<file path="config.mk">
export PLATFORM = asap7
export DESIGN_NAME = alu_driver_flat
export DESIGN_NICKNAME = d
export VERILOG_FILES = /design/src/rtl/alu_driver_if.sv /design/src/rtl/alu_driver.sv /design/src/flat_wrapper.sv
export SDC_FILE = /design/constraint.sdc
export NUM_CORES = 1
export LEC_CHECK = 0
export CAP_MARGIN = 20
export CORE_MARGIN = 1.2
export CORE_UTILIZATION = 50
export CORNER = TC
export DETAILED_ROUTE_END_ITERATION = 12
export DONT_BUFFER_PORTS = 1
export GPL_TIMING_DRIVEN = 0
export HOLD_SLACK_MARGIN = 8.0
export PLACE_DENSITY = 0.76
export SLEW_MARGIN = 10
export SYNTH_ARGS = -nofsm -noshare
export SYNTH_HDL_FRONTEND = slang
export SYNTH_SLANG_ARGS = --single-unit
</file>
<file path="constraint.sdc">
# times in ps, capacitances in fF
create_clock -name i_clk -period 1200 [get_ports i_clk]
set_input_delay 120 -clock i_clk [delete_from_list [all_inputs] [get_ports i_clk]]
set_output_delay 120 -clock i_clk [all_outputs]
set_load 1 [all_outputs]
</file>
<file path="src/rtl/alu_driver_if.sv">
// -----------------------------------------------------------------------------
// alu_driver_if
// Bundles the command, add/sub unit and response signals of alu_driver.
//   slave  : the alu_driver side (accepts commands, drives ALU operands,
//            presents responses)
//   master : the environment side (offers commands, returns the ALU result,
//            consumes responses)
// Signals:
//   cmd_valid/cmd_ready, cmd_a, cmd_b, cmd_op    command handshake and payload
//   alu_a, alu_b, alu_op, alu_result             add/sub unit operands/result
//   rsp_valid/rsp_ready, rsp_result, rsp_err     response handshake and payload
//   rsp_count                                    response FIFO occupancy
// -----------------------------------------------------------------------------
interface alu_driver_if #(
  parameter int DEPTH = 4
);
  localparam int CW = $clog2(DEPTH) + 1;

  logic          cmd_valid;
  logic          cmd_ready;
  logic [3:0]    cmd_a;
  logic [3:0]    cmd_b;
  logic          cmd_op;
  logic [3:0]    alu_a;
  logic [3:0]    alu_b;
  logic          alu_op;
  logic [4:0]    alu_result;
  logic          rsp_valid;
  logic          rsp_ready;
  logic [4:0]    rsp_result;
  logic          rsp_err;
  logic [CW-1:0] rsp_count;

  modport slave (
    input  cmd_valid, cmd_a, cmd_b, cmd_op, alu_result, rsp_ready,
    output cmd_ready, alu_a, alu_b, alu_op, rsp_valid, rsp_result, rsp_err,
           rsp_count
  );

  modport master (
    output cmd_valid, cmd_a, cmd_b, cmd_op, alu_result, rsp_ready,
    input  cmd_ready, alu_a, alu_b, alu_op, rsp_valid, rsp_result, rsp_err,
           rsp_count
  );
endinterface

</file>
<file path="src/rtl/alu_driver.sv">
// -----------------------------------------------------------------------------
// alu_driver
// Queues add/subtract commands, drives them one at a time into an external
// registered add/sub unit, checks the returned result against an internally
// computed expected value and queues {result, mismatch} responses.
// Ports:
//   i_clk   : single clock, rising edge
//   i_rst_n : asynchronous active-low reset (release synchronised internally)
//   bus     : alu_driver_if.slave (command, ALU and response signals)
// Parameter:
//   DEPTH   : entries in each of the command and response FIFOs (power of 2, >=2)
//
// state      | meaning
// -----------+------------------------------------------------------------
// ST_IDLE    | waiting for a queued command and space in the response FIFO
// ST_DRIVE   | operands on alu_*, add/sub unit registers its result
// ST_CAPTURE | alu_result valid, pushed with mismatch flag on leaving
// -----------------------------------------------------------------------------
module alu_driver #(
  parameter int DEPTH = 4
) (
  input logic         i_clk,
  input logic         i_rst_n,
  alu_driver_if.slave bus
);
  localparam int AW = $clog2(DEPTH);
  localparam logic [AW:0]   FULL_CNT = (AW+1)'(DEPTH);
  localparam logic [AW:0]   ONE_CNT  = (AW+1)'(1);
  localparam logic [AW-1:0] ONE_PTR  = AW'(1);

  localparam logic [1:0] ST_IDLE    = 2'd0;
  localparam logic [1:0] ST_DRIVE   = 2'd1;
  localparam logic [1:0] ST_CAPTURE = 2'd2;

  // Release synchroniser: assertion is immediate, activity starts two edges
  // after release.
  logic [1:0] r_rst_sync;
  logic       w_run;

  always_ff @(posedge i_clk or negedge i_rst_n) begin
    if (!i_rst_n) r_rst_sync <= 2'b00;
    else          r_rst_sync <= {r_rst_sync[0], 1'b1};
  end

  assign w_run = r_rst_sync[1];

  // Command FIFO
  logic [8:0]    r_cmd_mem [DEPTH];
  logic [AW-1:0] r_cmd_wr;
  logic [AW-1:0] r_cmd_rd;
  logic [AW:0]   r_cmd_cnt;
  logic          w_cmd_full;
  logic          w_cmd_empty;
  logic          w_cmd_ready;
  logic          w_cmd_push;
  logic          w_cmd_pop;
  logic [8:0]    w_cmd_head;

  // Response FIFO
  logic [5:0]    r_rsp_mem [DEPTH];
  logic [AW-1:0] r_rsp_wr;
  logic [AW-1:0] r_rsp_rd;
  logic [AW:0]   r_rsp_cnt;
  logic          w_rsp_full;
  logic          w_rsp_valid;
  logic          w_rsp_push;
  logic          w_rsp_pop;

  // FSM and ALU drive
  logic [1:0]    r_state;
  logic [3:0]    r_alu_a;
  logic [3:0]    r_alu_b;
  logic          r_alu_op;
  logic [4:0]    r_exp;
  logic          w_issue;
  logic [4:0]    w_exp;

  assign w_cmd_full  = (r_cmd_cnt == FULL_CNT);
  assign w_cmd_empty = (r_cmd_cnt == '0);
  // Ready reads 1 while reset is held, then 0 until the synchroniser
  // releases, so nothing is accepted before the block is running.
  assign w_cmd_ready = ~w_cmd_full & (w_run | ~i_rst_n);
  assign w_cmd_push  = bus.cmd_valid & w_cmd_ready;
  assign w_cmd_pop   = w_issue;
  assign w_cmd_head  = r_cmd_mem[r_cmd_rd];

  assign w_rsp_full  = (r_rsp_cnt == FULL_CNT);
  assign w_rsp_valid = (r_rsp_cnt != '0);
  assign w_rsp_push  = (r_state == ST_CAPTURE);
  assign w_rsp_pop   = w_rsp_valid & bus.rsp_ready;

  // Issue only with space for the response; with a single op in flight the
  // response FIFO can then never overflow.
  assign w_issue = (r_state == ST_IDLE) & ~w_cmd_empty & ~w_rsp_full & w_run;

  // head layout: {op, a, b}; 5-bit modulo-32 result
  assign w_exp = w_cmd_head[8] ? ({1'b0, w_cmd_head[7:4]} - {1'b0, w_cmd_head[3:0]})
                               : ({1'b0, w_cmd_head[7:4]} + {1'b0, w_cmd_head[3:0]});

  always_ff @(posedge i_clk or negedge i_rst_n) begin
    if (!i_rst_n) begin
      r_cmd_wr  <= '0;
      r_cmd_rd  <= '0;
      r_cmd_cnt <= '0;
      for (int i = 0; i < DEPTH; i++) r_cmd_mem[i] <= '0;
    end else begin
      if (w_cmd_push) begin
        r_cmd_mem[r_cmd_wr] <= {bus.cmd_op, bus.cmd_a, bus.cmd_b};
        r_cmd_wr            <= r_cmd_wr + ONE_PTR;
      end
      if (w_cmd_pop) r_cmd_rd <= r_cmd_rd + ONE_PTR;
      case ({w_cmd_push, w_cmd_pop})
        2'b10:   r_cmd_cnt <= r_cmd_cnt + ONE_CNT;
        2'b01:   r_cmd_cnt <= r_cmd_cnt - ONE_CNT;
        default: r_cmd_cnt <= r_cmd_cnt;
      endcase
    end
  end

  always_ff @(posedge i_clk or negedge i_rst_n) begin
    if (!i_rst_n) begin
      r_state  <= ST_IDLE;
      r_alu_a  <= '0;
      r_alu_b  <= '0;
      r_alu_op <= 1'b0;
      r_exp    <= '0;
    end else begin
      case (r_state)
        ST_IDLE: begin
          if (w_issue) begin
            r_state  <= ST_DRIVE;
            r_alu_op <= w_cmd_head[8];
            r_alu_a  <= w_cmd_head[7:4];
            r_alu_b  <= w_cmd_head[3:0];
            r_exp    <= w_exp;
          end
        end
        ST_DRIVE:   r_state <= ST_CAPTURE;
        ST_CAPTURE: r_state <= ST_IDLE;
        default:    r_state <= ST_IDLE;
      endcase
    end
  end

  always_ff @(posedge i_clk or negedge i_rst_n) begin
    if (!i_rst_n) begin
      r_rsp_wr  <= '0;
      r_rsp_rd  <= '0;
      r_rsp_cnt <= '0;
      for (int i = 0; i < DEPTH; i++) r_rsp_mem[i] <= '0;
    end else begin
      if (w_rsp_push) begin
        r_rsp_mem[r_rsp_wr] <= {bus.alu_result, (bus.alu_result != r_exp)};
        r_rsp_wr            <= r_rsp_wr + ONE_PTR;
      end
      if (w_rsp_pop) r_rsp_rd <= r_rsp_rd + ONE_PTR;
      case ({w_rsp_push, w_rsp_pop})
        2'b10:   r_rsp_cnt <= r_rsp_cnt + ONE_CNT;
        2'b01:   r_rsp_cnt <= r_rsp_cnt - ONE_CNT;
        default: r_rsp_cnt <= r_rsp_cnt;
      endcase
    end
  end

  assign bus.cmd_ready  = w_cmd_ready;
  assign bus.alu_a      = r_alu_a;
  assign bus.alu_b      = r_alu_b;
  assign bus.alu_op     = r_alu_op;
  assign bus.rsp_valid  = w_rsp_valid;
  assign bus.rsp_result = r_rsp_mem[r_rsp_rd][5:1];
  assign bus.rsp_err    = r_rsp_mem[r_rsp_rd][0];
  assign bus.rsp_count  = r_rsp_cnt;
endmodule

</file>
<file path="src/flat_wrapper.sv">
// flat-port wrapper written by rule: the top's interface ports become plain ports
module alu_driver_flat 
#(
  parameter int DEPTH = 4
)
  (i_clk, i_rst_n, bus_cmd_valid, bus_cmd_a, bus_cmd_b, bus_cmd_op, bus_alu_result, bus_rsp_ready, bus_cmd_ready, bus_alu_a, bus_alu_b, bus_alu_op, bus_rsp_valid, bus_rsp_result, bus_rsp_err, bus_rsp_count);
  alu_driver_if #(.DEPTH(DEPTH)) bus_i ();
  input logic i_clk;
  input logic i_rst_n;
  input wire logic [$bits(bus_i.cmd_valid)-1:0] bus_cmd_valid;
  input wire logic [$bits(bus_i.cmd_a)-1:0] bus_cmd_a;
  input wire logic [$bits(bus_i.cmd_b)-1:0] bus_cmd_b;
  input wire logic [$bits(bus_i.cmd_op)-1:0] bus_cmd_op;
  input wire logic [$bits(bus_i.alu_result)-1:0] bus_alu_result;
  input wire logic [$bits(bus_i.rsp_ready)-1:0] bus_rsp_ready;
  output wire logic [$bits(bus_i.cmd_ready)-1:0] bus_cmd_ready;
  output wire logic [$bits(bus_i.alu_a)-1:0] bus_alu_a;
  output wire logic [$bits(bus_i.alu_b)-1:0] bus_alu_b;
  output wire logic [$bits(bus_i.alu_op)-1:0] bus_alu_op;
  output wire logic [$bits(bus_i.rsp_valid)-1:0] bus_rsp_valid;
  output wire logic [$bits(bus_i.rsp_result)-1:0] bus_rsp_result;
  output wire logic [$bits(bus_i.rsp_err)-1:0] bus_rsp_err;
  output wire logic [$bits(bus_i.rsp_count)-1:0] bus_rsp_count;
  assign bus_i.cmd_valid = bus_cmd_valid;
  assign bus_i.cmd_a = bus_cmd_a;
  assign bus_i.cmd_b = bus_cmd_b;
  assign bus_i.cmd_op = bus_cmd_op;
  assign bus_i.alu_result = bus_alu_result;
  assign bus_i.rsp_ready = bus_rsp_ready;
  assign bus_cmd_ready = bus_i.cmd_ready;
  assign bus_alu_a = bus_i.alu_a;
  assign bus_alu_b = bus_i.alu_b;
  assign bus_alu_op = bus_i.alu_op;
  assign bus_rsp_valid = bus_i.rsp_valid;
  assign bus_rsp_result = bus_i.rsp_result;
  assign bus_rsp_err = bus_i.rsp_err;
  assign bus_rsp_count = bus_i.rsp_count;
  alu_driver #(.DEPTH(DEPTH)) u_core (.i_clk(i_clk), .i_rst_n(i_rst_n), .bus(bus_i));
endmodule
</file>
# Word level (Yosys, flattened, before mapping)
# Cells that the tools add are included.
classes:
  shifts: 0
  reduce_logical: 8
  div: 0
  eq_ne: 10
  n_addsub: 10
  mux: 17
  bitwise: 15
  n_mul: 0
  n_lt_le_gt_ge: 6
ops:
  columns: ["operator", "n"]
  rows:
  - ["bitwise mux 36 bit", 1]
  - ["2-to-1 mux 9 bit", 3]
  - ["bitwise mux 24 bit", 1]
  - ["binary-select mux 9 bit (select 2 bit)", 1]
  - ["demux 9 bit (select 2 bit)", 1]
  - ["2-to-1 mux 6 bit", 3]
  - ["binary-select mux 6 bit (select 2 bit)", 1]
  - ["demux 6 bit (select 2 bit)", 1]
  - ["greater-or-equal comparator 3 bit (second input constant)", 4]
  - ["NOT 2 -> 3 bit", 4]
  - ["one-hot mux 3 bit (2 select lines)", 2]
  - ["adder 2 x 1 -> 2 bit (second input constant)", 4]
  - ["adder 3 x 1 -> 3 bit (second input constant)", 2]
  - ["bitwise AND 1 bit", 6]
  - ["== test 2 x 1 -> 1 bit (second input constant)", 3]
  - ["== test 2 bit (second input constant)", 3]
  - ["== test 3 bit (second input constant)", 2]
  - ["less-than comparator 3 x 1 -> 1 bit (second input constant)", 2]
  - ["subtractor 3 x 1 -> 3 bit (second input constant)", 2]
  - ["adder 4 x 4 -> 5 bit", 1]
  - ["2-to-1 mux 5 bit", 1]
  - ["inequality test 5 bit", 1]
  - ["subtractor 4 x 4 -> 5 bit", 1]
  - ["NOT 1 bit", 4]
  - ["other kinds (10)", 12]
totals:
  out_inout_bits: 20
  input_bits: 18
  mem_count: 0
  latchBits: 0
  ff_bits: 92
  mem_bits_rw: 0
  word_cells: 86
  romBits: 0

# Logic depth before layout (Yosys ltp)
# Gate-level depths: netlist of run 1.
depth:
  ltp_word: 7
  ltp_mapped: 13
  depth_no_buf: 10

# Worst setup path after synthesis of run 1
# OpenSTA, ideal clock, no wires.
synth_timing:
  path_type: "reg2reg"
  start: "register u_core.r_cmd_rd[0]"
  end: "register u_core.r_exp[3]"
  n_path_buf: 2
  setup_time_ps: 19.4
  required_ps: 1180.6
  arrival_time_ps: 381.3
  slack_ps: 799.3
  synth_period_minus_slack_ps: 400.7
  stages_incl_launch_ff: 13
  path_cell_list: "DFFASRHQNx1 -> BUFx6f -> BUFx6f -> NAND2x1 -> OA211x2 -> NOR2x1 -> AND2x2 -> XNOR2x2 -> FAx1 -> FAx1 -> XNOR2x2 -> XNOR2x2 -> AO21x1"
synth_via:
  elab_chain_len: 6
  elab_cells_between_ends: 7
  cone_classes: "add/sub: 2; mux: 4; bitwise: 1"
synth_lines:
  columns: ["item", "line", "text"]
  rows:
  - ["start, declared", "alu_driver.sv:50", "logic [AW-1:0] r_cmd_rd;"]
  - ["start signal, assigned", "alu_driver.sv:111", "if (w_cmd_pop) r_cmd_rd <= r_cmd_rd + ONE_PTR;"]
  - ["NOT 2 -> 3 bit (implied by the code) (*)", "alu_driver.sv:85", "assign w_cmd_head = r_cmd_mem[r_cmd_rd];"]
  - ["binary-select mux 9 bit (select 2 bit) (*)", "alu_driver.sv:85", null]
  - ["2-to-1 mux 9 bit (implied by the code) (*) (2 in series)", "alu_driver.sv:85", null]
  - ["adder 4 x 4 -> 5 bit or subtractor 4 x 4 -> 5 bit (tied branches)", "alu_driver.sv:98, alu_driver.sv:97", null]
  - ["2-to-1 mux 5 bit (*)", "alu_driver.sv:97", "assign w_exp = w_cmd_head[8] ? ({1'b0, w_cmd_head[7:4]} - {1'b0, w_cmd_head[3:0]})"]
  - ["end signal, assigned", "alu_driver.sv:135", "r_exp <= w_exp;"]
  - ["end, declared", "alu_driver.sv:74", "logic [4:0] r_exp;"]
# Mark *: on every way between the ends. The rest lies on a longest branch, timed or not. The select of a mux whose other input is x is not followed.
# A chain may end at the register's enable or synchronous reset.

# Final worst setup path of run 1
# Same ends and word-level chain as after synthesis.

==> metrics.md, run 1 <==
| Metric | Value |
|---|---|
| IO Count | 38 |
| GPL Wtd Cong | 0.556 |
| Final setup violation count | 0 |
| Logic pwr share | 55.8% |
| Drt first pass iters | 4 |
| First-pass GRT wire length | 1980 um |
| Final ANT Viol Nets | 0 |
| Area fraction of the dominant cell type after synthesis | 49.8% |
| Startpoint Class | flop |
| Finished Layout Cells | 673 |
| Initial Util | 51.2% |
| Post-Route WL | 1250 um |
| Maxcap violations | 0 |
| Die area | 203 um2 |
| Psw | 207 uW |
| Most numerous cell in the Yosys netlist | DFFASRHQNx1 |
| Setup crit end kind | flop |
| Int Pwr | 349 uW |
| Most used DFF post-synth | DFFASRHQNx1 |
| CTS tree | done |
| Worst-Skew Late Latency | 66 ps |
| Clock Path Buffers | 2 |
| Top post-synthesis cells by area | DFFASRHQNx1, AO21x1, NOR2x1 |
| H-tree depth | 3 |
| Critical path class | reg2reg |
| Sum of negative setup slack | 0 ps |
| Cell Chain, Critical Path | BUFx6f, BUFx6f, NAND2x1, OA211x2, NOR2x1, AND2x2, XNOR2x2, FAx1, FAx1, XNOR2x2, XNOR2x2, AO21x1 |
| Syn_area_per_cell | 0.146 um2 |
| Unique masters post-synth | 29 |
| Post-DP HPWL | 881 um |
| DRT iter0 DRCs | 80 |
| PD cells | 7090 nW/um2 |
| Fillers | 703 |
| Setup Fix Bufs, Post-CTS | 0 |
| RSZ-0062 raised after global routing | no |
| Cell mode on critical path | XNOR2x2 |
| DR vias/cell | 6.54 |
| CP Data Arrival Time | 477 ps |
| Status | completed |
| TritonCTS Buffers | 9 |
| Worst Path Required | 1248 ps |
| Seq/Total Area, Yosys | 49.8% |
| Chip Height | 14.2 um |
| Slowest CP cell | DFFASRHQNx1 |
| Antenna cells | 0 |
| Critical path fanouts, max | 10 |
| Mapped Cells | 479 |
| CTS resizes | 0 |
| Clk network pwr share | 10.0% |
| Hold Crit Class | in2async |
| Layout area overhead | 11.9% |
| Post-synth ARST share | 100% |
| #FFs+latches synth | 92 |
| Maximum vdd drop | 2860 uV |
| Vias in the first global route | 4027 |
| LEAKAGE | 0.0465 uW |
| Slew Limit Fails | 0 |
| Synth area leader | DFFASRHQNx1 |
| Site row count | 43 |
| Number of port buffers | 0 |
| Synthesized area | 70.0 um2 |
| Tcrit/Tclk final | 35.7% |
| Slew HR | 72.0% |
| Largest net degree at the start of global routing | 94 |
| Crit-path max cell delay | 63 ps |
| WL/cell | 1.85 um |
| Flop pwr share | 34.2% |
| Min Tclk post-route | 429 ps |
| Yosys warns | 1 |
| Fin nets | 602 |
| Clock transition at path regs | 26 ps |
| Via Count | 4399 |
| Die W | 14.2 um |
| Clock Skews | 4.20 ps |
| Depth of the worst register-to-register path | 12 |
| Residual DRC count | 0 |
| Sw Share | 37.2% |
| GRT overflow | 0 |
| Root buf cell | BUFx4 |
| GRT Util Overall | 7.80% |
| Dpl cells | 657 |
| Share of cells above drive strength 1 | 25.0% |
| CTS Hold Bufs | 0 |
| Clock sink count | 92 |
| F_max | 2.33 GHz |
| Setup WS pre-CTS | 776 ps |
| Final hold violation count | 0 |
| PnR worst setup slack | 771 ps |
| Worst Tran Pin Value | 89.5 ps |
| Core area | 137 um2 |
| Commonest cells post-synth | DFFASRHQNx1, AO21x1, INVx1, NOR2x1, NAND2x1 |
[power by group through the flow]
| stage | registers [uW] | clock network [uW] | logic, uW |
|---|---|---|---|
| 2_1_floorplan | 189 | 0 | 283 |
| 5_1_grt | 193 | 59.0 | 323 |
| 3_3_place_gp | 192 | 0 | 304 |
| 6_report | 190 | 55.4 | 310 |
| 3_5_place_dp | 193 | 0 | 309 |
| 4_1_cts | 190 | 56.2 | 310 |
[cell families (layout without fill, tap and decap cells)]
family                   Yosys count  in the layout  synth area share (%)
AO/OA/AOI/OAI                    139            139                  19.8
XOR/XNOR                          26             26                  5.98
adder cells (fa/ha/maj)            2              2                 0.583
buffers and inverters             81             97                  6.23
flip-flops                        92             92                  49.8
other                              1             93                0.0625
AND/OR/NAND/NOR                  138            138                  17.5
[sequential cells by signal, summed over array words and instances, names as in the netlist]
name and count:
u_core.r_rsp_wr 2, u_core.r_cmd_wr 2, u_core.bus.rsp_count 3, u_core.r_rsp_mem 24, u_core.r_rst_sync 2, u_core.r_rsp_rd 2
u_core.r_state 2, u_core.bus.alu_op 1, u_core.r_cmd_rd 2, u_core.bus.alu_b 4, u_core.r_cmd_cnt 3, u_core.r_cmd_mem 36
u_core.r_exp 5, u_core.bus.alu_a 4
[cells in the final DEF, fill, tap and decap left out, types with 2 or more instances in the layout]
master,n
INVx1,59
NOR2x1,51
NAND2x1,45
BUFx3,2
AND3x1,7
OR2x2,9
OR3x1,5
AND2x2,14
XNOR2x2,24
TIEHIx1,93
AO21x1,71
OA21x2,38
BUFx10,2
AND4x1,3
AOI211x1,2
FAx1,2
BUFx6f,2
DFFASRHQNx1,92
BUFx4,9
OR4x1,2
BUFx2,20
OA211x2,21
OAI21x1,2
AOI21x1,2
[final timing paths]
path                       slack, ps                      startpoint                         endpoint
max in group asynchronous       1137                         i_rst_n   u_core.r_cmd_wr[0]$_DFFE_PN0P_
hold / removal                    30                         i_rst_n  u_core.bus.alu_b[2]$_DFFE_PN0P_
setup reg to reg                 771  u_core.r_cmd_rd[0]$_DFFE_PN0P_      u_core.r_exp[3]$_DFFE_PN0P_
setup / recovery                 771  u_core.r_cmd_rd[0]$_DFFE_PN0P_      u_core.r_exp[3]$_DFFE_PN0P_
hold reg to reg                   47  u_core.r_rst_sync[0]$_DFF_PN0_   u_core.r_rst_sync[1]$_DFF_PN0_
min in group i_clk                47  u_core.r_rst_sync[0]$_DFF_PN0_   u_core.r_rst_sync[1]$_DFF_PN0_
[area by class of cell]
class	instances	area (um2)	area share [%]
sequential	92	34.9	44.5
clock inverter	2	0.175	0.223
multi-input combinational	305	30.7	39.2
inverter	59	2.58	3.29
tie	93	4.07	5.19
tap	86	2.51	3.20
buffer	22	1.78	2.27
clock buffer	14	1.65	2.10
[per-stage QoR]
| step | util, % | total power, uW | instance area [um2] | hold WS, ps |
|---|---|---|---|---|
| finish | 57.3 | 555 | 78.4 | 29.9 |
| global route | 57.3 | 575 | 78.4 | 23.8 |
| CTS | 57.3 | 557 | 78.4 | 28.2 |
| detailed placement | 56.0 | 502 | 76.5 | 47.4 |
| global placement | 56.0 | 496 | 76.5 | 47.3 |
| floorplan | - | 472 | 74.0 | 46.6 |
[critical path, delay by kind of cell (launching register included)]
family | cells | cell delay (ps)
flops | 1 | 63
compound gates | 2 | 54
xor+xnor | 3 | 100
buf+inv | 2 | 49
simple gates | 3 | 69
fa+ha+maj | 2 | 72
[metal layers]
| layer | wire [um] | track usage (%) | vias up | share of wire [%] |
|---|---|---|---|---|
| M4 | 123 | 2.60 | 36 | 9.9 |
| M3 | 642 | 16.5 | 250 | 52 |
| M5 | 41 | 2.20 | 0 | 3.3 |
| M7 | 0 | 0 | - | 0 |
| M1 | - | - | 1658 | - |
| M6 | 0 | 0 | 0 | 0 |
| M2 | 437 | 16.9 | 2455 | 35 |
Power figures use the tool's default switching activity.
==> run 2, diff against run 1 <==
clock period = 440 ps   (was 1200 ps; I/O delays follow)
==> run 2 against run 1 <==
Routed wire length up 4.3%. Register-to-register slack got worse by 760 ps. Critical path depth is the same. Cell count increased by 6.7%. Setup slack got worse by 760 ps. Non-clock buffer count is 45 higher. Total power increased to 2.8 times the previous value. Clock-buffer cell count unchanged. Sequential power rose to 2.7 times the previous value. Clock power rose to 2.7 times the previous value.
==> metrics.md, run 2 (synthesized netlist as in run 1, its figures left out) <==
| Metric | Value |
|---|---|
| Status | completed |
| Startpoint Class | flop |
| Tcrit/Tclk final | 96.9% |
| Largest regs | u_core.r_cmd_mem (36), u_core.r_rsp_mem (24), u_core.r_exp (5) |
| Setup WS pre-CTS | 15.9 ps |
| Largest net degree at the start of global routing | 93 |
| GRT overflow | 0 |
| Slowest CP cell | DFFASRHQNx1 |
| Routed M2 length | 452 um |
| Residual DRC count | 0 |
| Crit-path max cell delay | 65 ps |
| Worst Path Required | 488 ps |
| Vias in the first global route | 4216 |
| Area post-placement | 76.5 um2 |
| Worst-Skew Late Latency | 67 ps |
| Sum of negative setup slack | 0 ps |
| Design Area, Final | 81.7 um2 |
| Drt first pass iters | 4 |
| F_max | 2.34 GHz |
| Critical path fanouts, max | 10 |
| Via Count | 4627 |
| Clock Path Buffers | 2 |
| Root buf cell | BUFx4 |
| Routed wl M3 | 675 um |
| LEAKAGE | 0.0498 uW |
| Max reg flops | 36 |
| GPL Wtd Cong | 0.556 |
| Most flops, register | u_core.r_cmd_mem |
| Setup Fix Bufs, Post-CTS | 0 |
| Most frequent cells in the layout | TIEHIx1, DFFASRHQNx1, AO21x1, BUFx2, INVx1 |
| Final hold violation count | 0 |
| Die W | 14.2 um |
| Number of port buffers | 0 |
| DR vias/cell | 6.44 |
| Clock transition at path regs | 27 ps |
| Maxcap violations | 0 |
| Setup crit end kind | flop |
| Final ANT Viol Nets | 0 |
| CTS tree | done |
| Hold Crit Class | in2reg |
| Cell family with most CP delay | buffers and inverters |
| Worst Tran Pin Value | 141 ps |
| IO Count | 38 |
| Final setup violation count | 0 |
| Post-DP HPWL | 881 um |
| Layout area overhead | 16.8% |
| CP Data Arrival Time | 475 ps |
| DRT iter0 DRCs | 89 |
| Critical path class | reg2reg |
| Antenna cells | 0 |
| Buf/Inv on CP | 3 |
| Maximum vdd drop | 7850 uV |
| Fillers | 701 |
| TritonCTS Buffers | 9 |
| Min Tclk post-route | 427 ps |
| Clock Skews | 5.18 ps |
| Commonest non-fill, non-tap cell in the layout | TIEHIx1 |
| Clock sink count | 92 |
| Cell Chain, Critical Path | BUFx6f, BUFx3, BUFx3, AND2x2, AO21x1, OA21x2, NAND2x1, FAx1, FAx1, XNOR2x2, XNOR2x2, AO21x1 |
| GRT Util Overall | 8.21% |
| H-tree depth | 3 |
| Post-Route WL | 1300 um |
| PD cells | 18900 nW/um2 |
| Slew Limit Fails | 0 |
| Die area | 203 um2 |
| Power Total | 1550 uW |
| WL/cell | 1.81 um |
| Initial Util | 51.2% |
| Top Metal Used | M5 |
| M4 routed WL | 135 um |
| First-pass GRT wire length | 2080 um |
| Share of cells above drive strength 1 | 30.4% |
| Chip Height | 14.2 um |
| Site row count | 43 |
| Core area | 137 um2 |
| Fin nets | 647 |
| RSZ-0062 raised after global routing | no |
| PnR worst setup slack | 13.5 ps |
| Slew HR | 55.9% |
run 2: changes by cell type in the layout (fill, tap and decap cells not counted):
cell	previous run	this run
BUFx2	20	64
BUFx8	1	2
run 2: metrics by stage:
stage	cells	hold WS (ps)	utilization, %
6_report	718	14.5	59.8
2_1_floorplan	571	22.8	-
5_1_grt	718	11.0	59.8
3_5_place_dp	657	26.9	56.0
3_3_place_gp	657	26.9	56.0
4_1_cts	717	10.4	59.8
run 2: per-layer routing:
layer  up-vias  GRT usage [%]
M7           -              0
M6           0              0
M5           0           2.04
M4          33           2.29
M3         287           17.6
M2        2559           18.0
M1        1748              -
run 2: worst paths after layout:
kind	startpoint	end	slack, ps	cells after the start
max in group asynchronous	i_rst_n	u_core.r_state[1]$_DFFE_PN0P_	375	3
min	bus_rsp_ready	u_core.r_rsp_rd[1]$_DFFE_PN0P_	15	3
min reg2reg	u_core.r_rst_sync[0]$_DFF_PN0_	u_core.r_rst_sync[1]$_DFF_PN0_	46	1
max	u_core.r_cmd_rd[0]$_DFFE_PN0P_	u_core.r_exp[3]$_DFFE_PN0P_	13	12
min in group asynchronous	i_rst_n	u_core.bus.alu_b[2]$_DFFE_PN0P_	21	3
max reg2reg	u_core.r_cmd_rd[0]$_DFFE_PN0P_	u_core.r_exp[3]$_DFFE_PN0P_	13	12
run 2: where the power goes:
| group | leakage (uW) | internal (uW) | switching [uW] |
|---|---|---|---|
| Sequential | 0.0164 | 428 | 90.6 |
| Clock | 0.00227 | 70.2 | 81.2 |
| Combinational | 0.0311 | 473 | 405 |
run 2: worst register-to-register path: stages, from the launching register on:
cell	delay, ps
DFFASRHQNx1	65
BUFx6f	27
BUFx3	32
BUFx3	34
AND2x2	25
AO21x1	22
OA21x2	29
NAND2x1	19
FAx1	34
FAx1	34
XNOR2x2	43
XNOR2x2	28
AO21x1	18
run 2: final cells by class:
class	count	area [um2]	share of cell area (%)
Timing Repair Buffer	45	3.38	4.14
Clock inverter	2	0.175	0.214
Buffer	22	1.78	2.18
Multi-Input combinational cell	305	30.7	37.6
Inverter	59	2.58	3.16
Tap cell	86	2.51	3.07
Sequential cell	92	34.9	42.7
Tie cell	93	4.07	4.98
Clock buffer	14	1.65	2.02
run 2: timing repair:
action                                 in CTS  in global routing
hold buffers                               44                  1
setup endpoints to repair                   0                  1
endpoints found under the hold margin     148                  6
==> run 3, diff against run 2 <==
ABC_AREA = 1   (was default)
CORE_UTILIZATION = 51   (was 50)
PLACE_DENSITY = 0.77   (was 0.76)
SLEW_MARGIN = 5   (was 10)
==> run 3 against run 2 <==
Cell count fell by 1.8%. Critical path type unchanged. Die area fell by 2.1%. Sequential share of layout area up 0.15 points. Clock-buffer cell count fell by 2. Combinational power decreased by 0.8%. Critical path depth rose by 2. Register-to-register slack better by 15 ps. Critical endpoint is now u_core.r_exp[4]$_DFFE_PN0P_. Highest routed layer unchanged.
==> metrics.md, run 3 <==
| Metric | Value |
|---|---|
| Via Count | 4517 |
| Clock transition at path regs | 27 ps |
| Largest net degree at the start of global routing | 92 |
| Antenna cells | 0 |
| Seq/Total Area, Yosys | 50.1% |
| Post-DP HPWL | 853 um |
| Hold Crit Class | in2async |
| Logic pwr share | 56.8% |
| #FFs+latches synth | 92 |
| Critical path class | reg2reg |
| Maximum vdd drop | 5330 uV |
| Residual DRC count | 0 |
| Slew HR | 46.9% |
| Yosys warns | 1 |
| Most frequent cells in the layout | AO21x1, NOR2x1, TIEHIx1, DFFASRHQNx1, BUFx2 |
| LEAKAGE | 0.0481 uW |
| GRT Util Overall | 8.19% |
| Setup crit end kind | flop |
| IO Count | 38 |
| Startpoint Class | flop |
| GPL Wtd Cong | 0.553 |
| Dpl cells | 641 |
| First-pass GRT wire length | 2060 um |
| Flop pwr share | 33.5% |
| Cell mode on critical path | OAI21x1 |
| Routed M2 length | 438 um |
| Final ANT Viol Nets | 0 |
| DRT iter0 DRCs | 133 |
| Sw Share | 41.1% |
| Most numerous cell in the Yosys netlist | AO21x1 |
| CTS tree | done |
| F_max | 2.43 GHz |
| Slowest CP cell | DFFASRHQNx1 |
| Min Tclk post-route | 412 ps |
| Die area | 198 um2 |
| Post-Route WL | 1240 um |
| Worst Path Required | 487 ps |
| H-tree depth | 3 |
| Design Area, Final | 81.4 um2 |
| Syn_area_per_cell | 0.150 um2 |
| Tcrit/Tclk final | 93.6% |
| Fin nets | 636 |
| Finished Layout Cells | 705 |
| Die W | 14.1 um |
| Psw | 630 uW |
| Maxcap violations | 0 |
| Number of port buffers | 0 |
| Clock Skews | 5.99 ps |
| Area post-placement | 76.1 um2 |
| TritonCTS Buffers | 9 |
| Drt first pass iters | 4 |
| Commonest cells post-synth | AO21x1, NOR2x1, DFFASRHQNx1, INVx1, NAND2x1 |
| Largest regs | u_core.r_cmd_mem (36), u_core.r_rsp_mem (24), u_core.r_exp (5) |
| Clk network pwr share | 9.7% |
| Status | completed |
| Area fraction of the dominant cell type after synthesis | 50.1% |
| RSZ-0062 raised after global routing | no |
| Layout area overhead | 17.0% |
| Mapped Cells | 465 |
| Critical path fanouts, max | 10 |
| Worst-Skew Late Latency | 67 ps |
| Share of cells above drive strength 1 | 20.6% |
| CP Data Arrival Time | 459 ps |
| Root buf cell | BUFx4 |
| Synth area leader | DFFASRHQNx1 |
| Most used DFF post-synth | DFFASRHQNx1 |
| Clock Path Buffers | 2 |
| Routed wl M3 | 644 um |
| GRT overflow | 0 |
| Cell Chain, Critical Path | BUFx12f, INVx8, BUFx12f, OAI21x1, NOR2x2, NOR2x2, NAND2x1, XOR2x2, FAx1, NOR2x1, OAI21x1, OAI21x1, XOR2x1, OAI21x1 |
| Sum of negative setup slack | 0 ps |
| R2r setup slk | 28 ps |
| M4 routed WL | 125 um |
| Most flops, register | u_core.r_cmd_mem |
| Max reg flops | 36 |
| Setup Fix Bufs, Post-CTS | 0 |
| Crit-path max cell delay | 72 ps |
| Worst Tran Pin Value | 170 ps |
| Core area | 132 um2 |
| Clock sink count | 92 |
| Initial Util | 52.9% |
| Commonest non-fill, non-tap cell in the layout | AO21x1 |
| CTS Hold Bufs | 47 |
| Site row count | 42 |
| Top post-synthesis cells by area | DFFASRHQNx1, AO21x1, NOR2x1 |
| Power Total | 1530 uW |
| Slew Limit Fails | 0 |
| WL/cell | 1.76 um |
| Unique masters post-synth | 32 |
| Synthesized area | 69.6 um2 |
| Final core utilization | 61.9% |
| Chip Height | 14.1 um |
| PD cells | 18800 nW/um2 |
| Final hold violation count | 0 |
| Post-synth ARST share | 100% |
| Vias in the first global route | 4274 |
| Final setup violation count | 0 |
| DR vias/cell | 6.41 |
| Int Pwr | 904 uW |
-- run 3: cell types whose count changed in the layout (fill, tap and decap cells not counted), moves of 6 or more --
| cell | before | now |
|---|---|---|
| INVx1 | 59 | 30 |
| XOR2x2 | 1 | 18 |
| NAND2x1 | 45 | 22 |
| NOR2x1 | 51 | 101 |
| AO21x1 | 71 | 113 |
| OR2x2 | 9 | 3 |
| XNOR2x2 | 24 | 2 |
| OAI21x1 | 2 | 17 |
| OA211x2 | 21 | 0 |
| OA21x2 | 38 | 4 |
| BUFx2 | 64 | 58 |
-- run 3: worst paths after layout --
kind | startpoint | endpoint | depth (start not counted)
max | u_core.r_cmd_rd[0]$_DFFE_PN0P_ | u_core.r_exp[4]$_DFFE_PN0P_ | 14
min | i_rst_n | u_core.bus.rsp_count[1]$_DFFE_PN0P_ | 3
max reg2reg | u_core.r_cmd_rd[0]$_DFFE_PN0P_ | u_core.r_exp[4]$_DFFE_PN0P_ | 14
min reg2reg | u_core.r_rst_sync[0]$_DFF_PN0_ | u_core.r_rst_sync[1]$_DFF_PN0_ | 1
max in group asynchronous | i_rst_n | u_core.r_rsp_rd[0]$_DFFE_PN0P_ | 4
min in group i_clk | bus_cmd_a[0] | u_core.r_cmd_mem[4]$_DFFE_PN0P_ | 3
-- run 3: power groups by stage --
stage	Sequential, uW	Clock (uW)	Combinational (uW)
floorplan	507	0	769
global placement	518	0	824
detailed placement	521	0	836
CTS	514	151	873
global route	522	158	914
finish	513	149	871
-- run 3: critical path: cells and delay by family (launching register included) --
kind            cells  cell delay [ps]
fa+ha+maj           1               50
flops               1               72
simple gates        4               79
xor+xnor            2               60
buf+inv             3               58
compound gates      4               65
-- run 3: stage by stage --
step | hold slack (ps) | setup WS (ps)
floorplan | 22.8 | 55.8
global placement | 25.4 | 39.8
detailed placement | 25.3 | 33.8
CTS | 8.33 | 32.8
global route | 9.43 | 16.2
finish | 11.9 | 28.1
-- run 3: kinds of logic (layout without fill, tap and decap cells) --
| group | Yosys count | in the layout | share of synthesized area, % |
|---|---|---|---|
| AO/OA/AOI/OAI | 144 | 144 | 19.5 |
| buffers and inverters | 54 | 118 | 5.26 |
| flip-flops | 92 | 92 | 50.1 |
| AND/OR/NAND/NOR | 150 | 150 | 19.4 |
| XOR/XNOR | 22 | 22 | 5.11 |
| adder cells (fa/ha/maj) | 2 | 2 | 0.587 |
| other | 1 | 93 | 0.0628 |
-- run 3: cell type report --
| cell class | instances | area (um2) |
|---|---|---|
| sequential | 92 | 34.9 |
| buffer | 20 | 2.01 |
| inverter | 34 | 1.65 |
| clock buffer | 12 | 1.40 |
| fill | 640 | 50.2 |
| timing repair buffer | 48 | 3.60 |
| tap | 84 | 2.45 |
| multi-input combinational | 318 | 31.0 |
| tie | 93 | 4.07 |
| clock inverter | 4 | 0.365 |
-- run 3: per-layer routing --
metal | GRT usage [%] | vias up | share of wire [%]
M7 | 0 | - | 0
M6 | 0 | 0 | 0
M5 | 2.46 | 0 | 2.7
M4 | 2.40 | 32 | 10
M3 | 17.3 | 250 | 52
M2 | 17.8 | 2523 | 35
M1 | - | 1712 | -
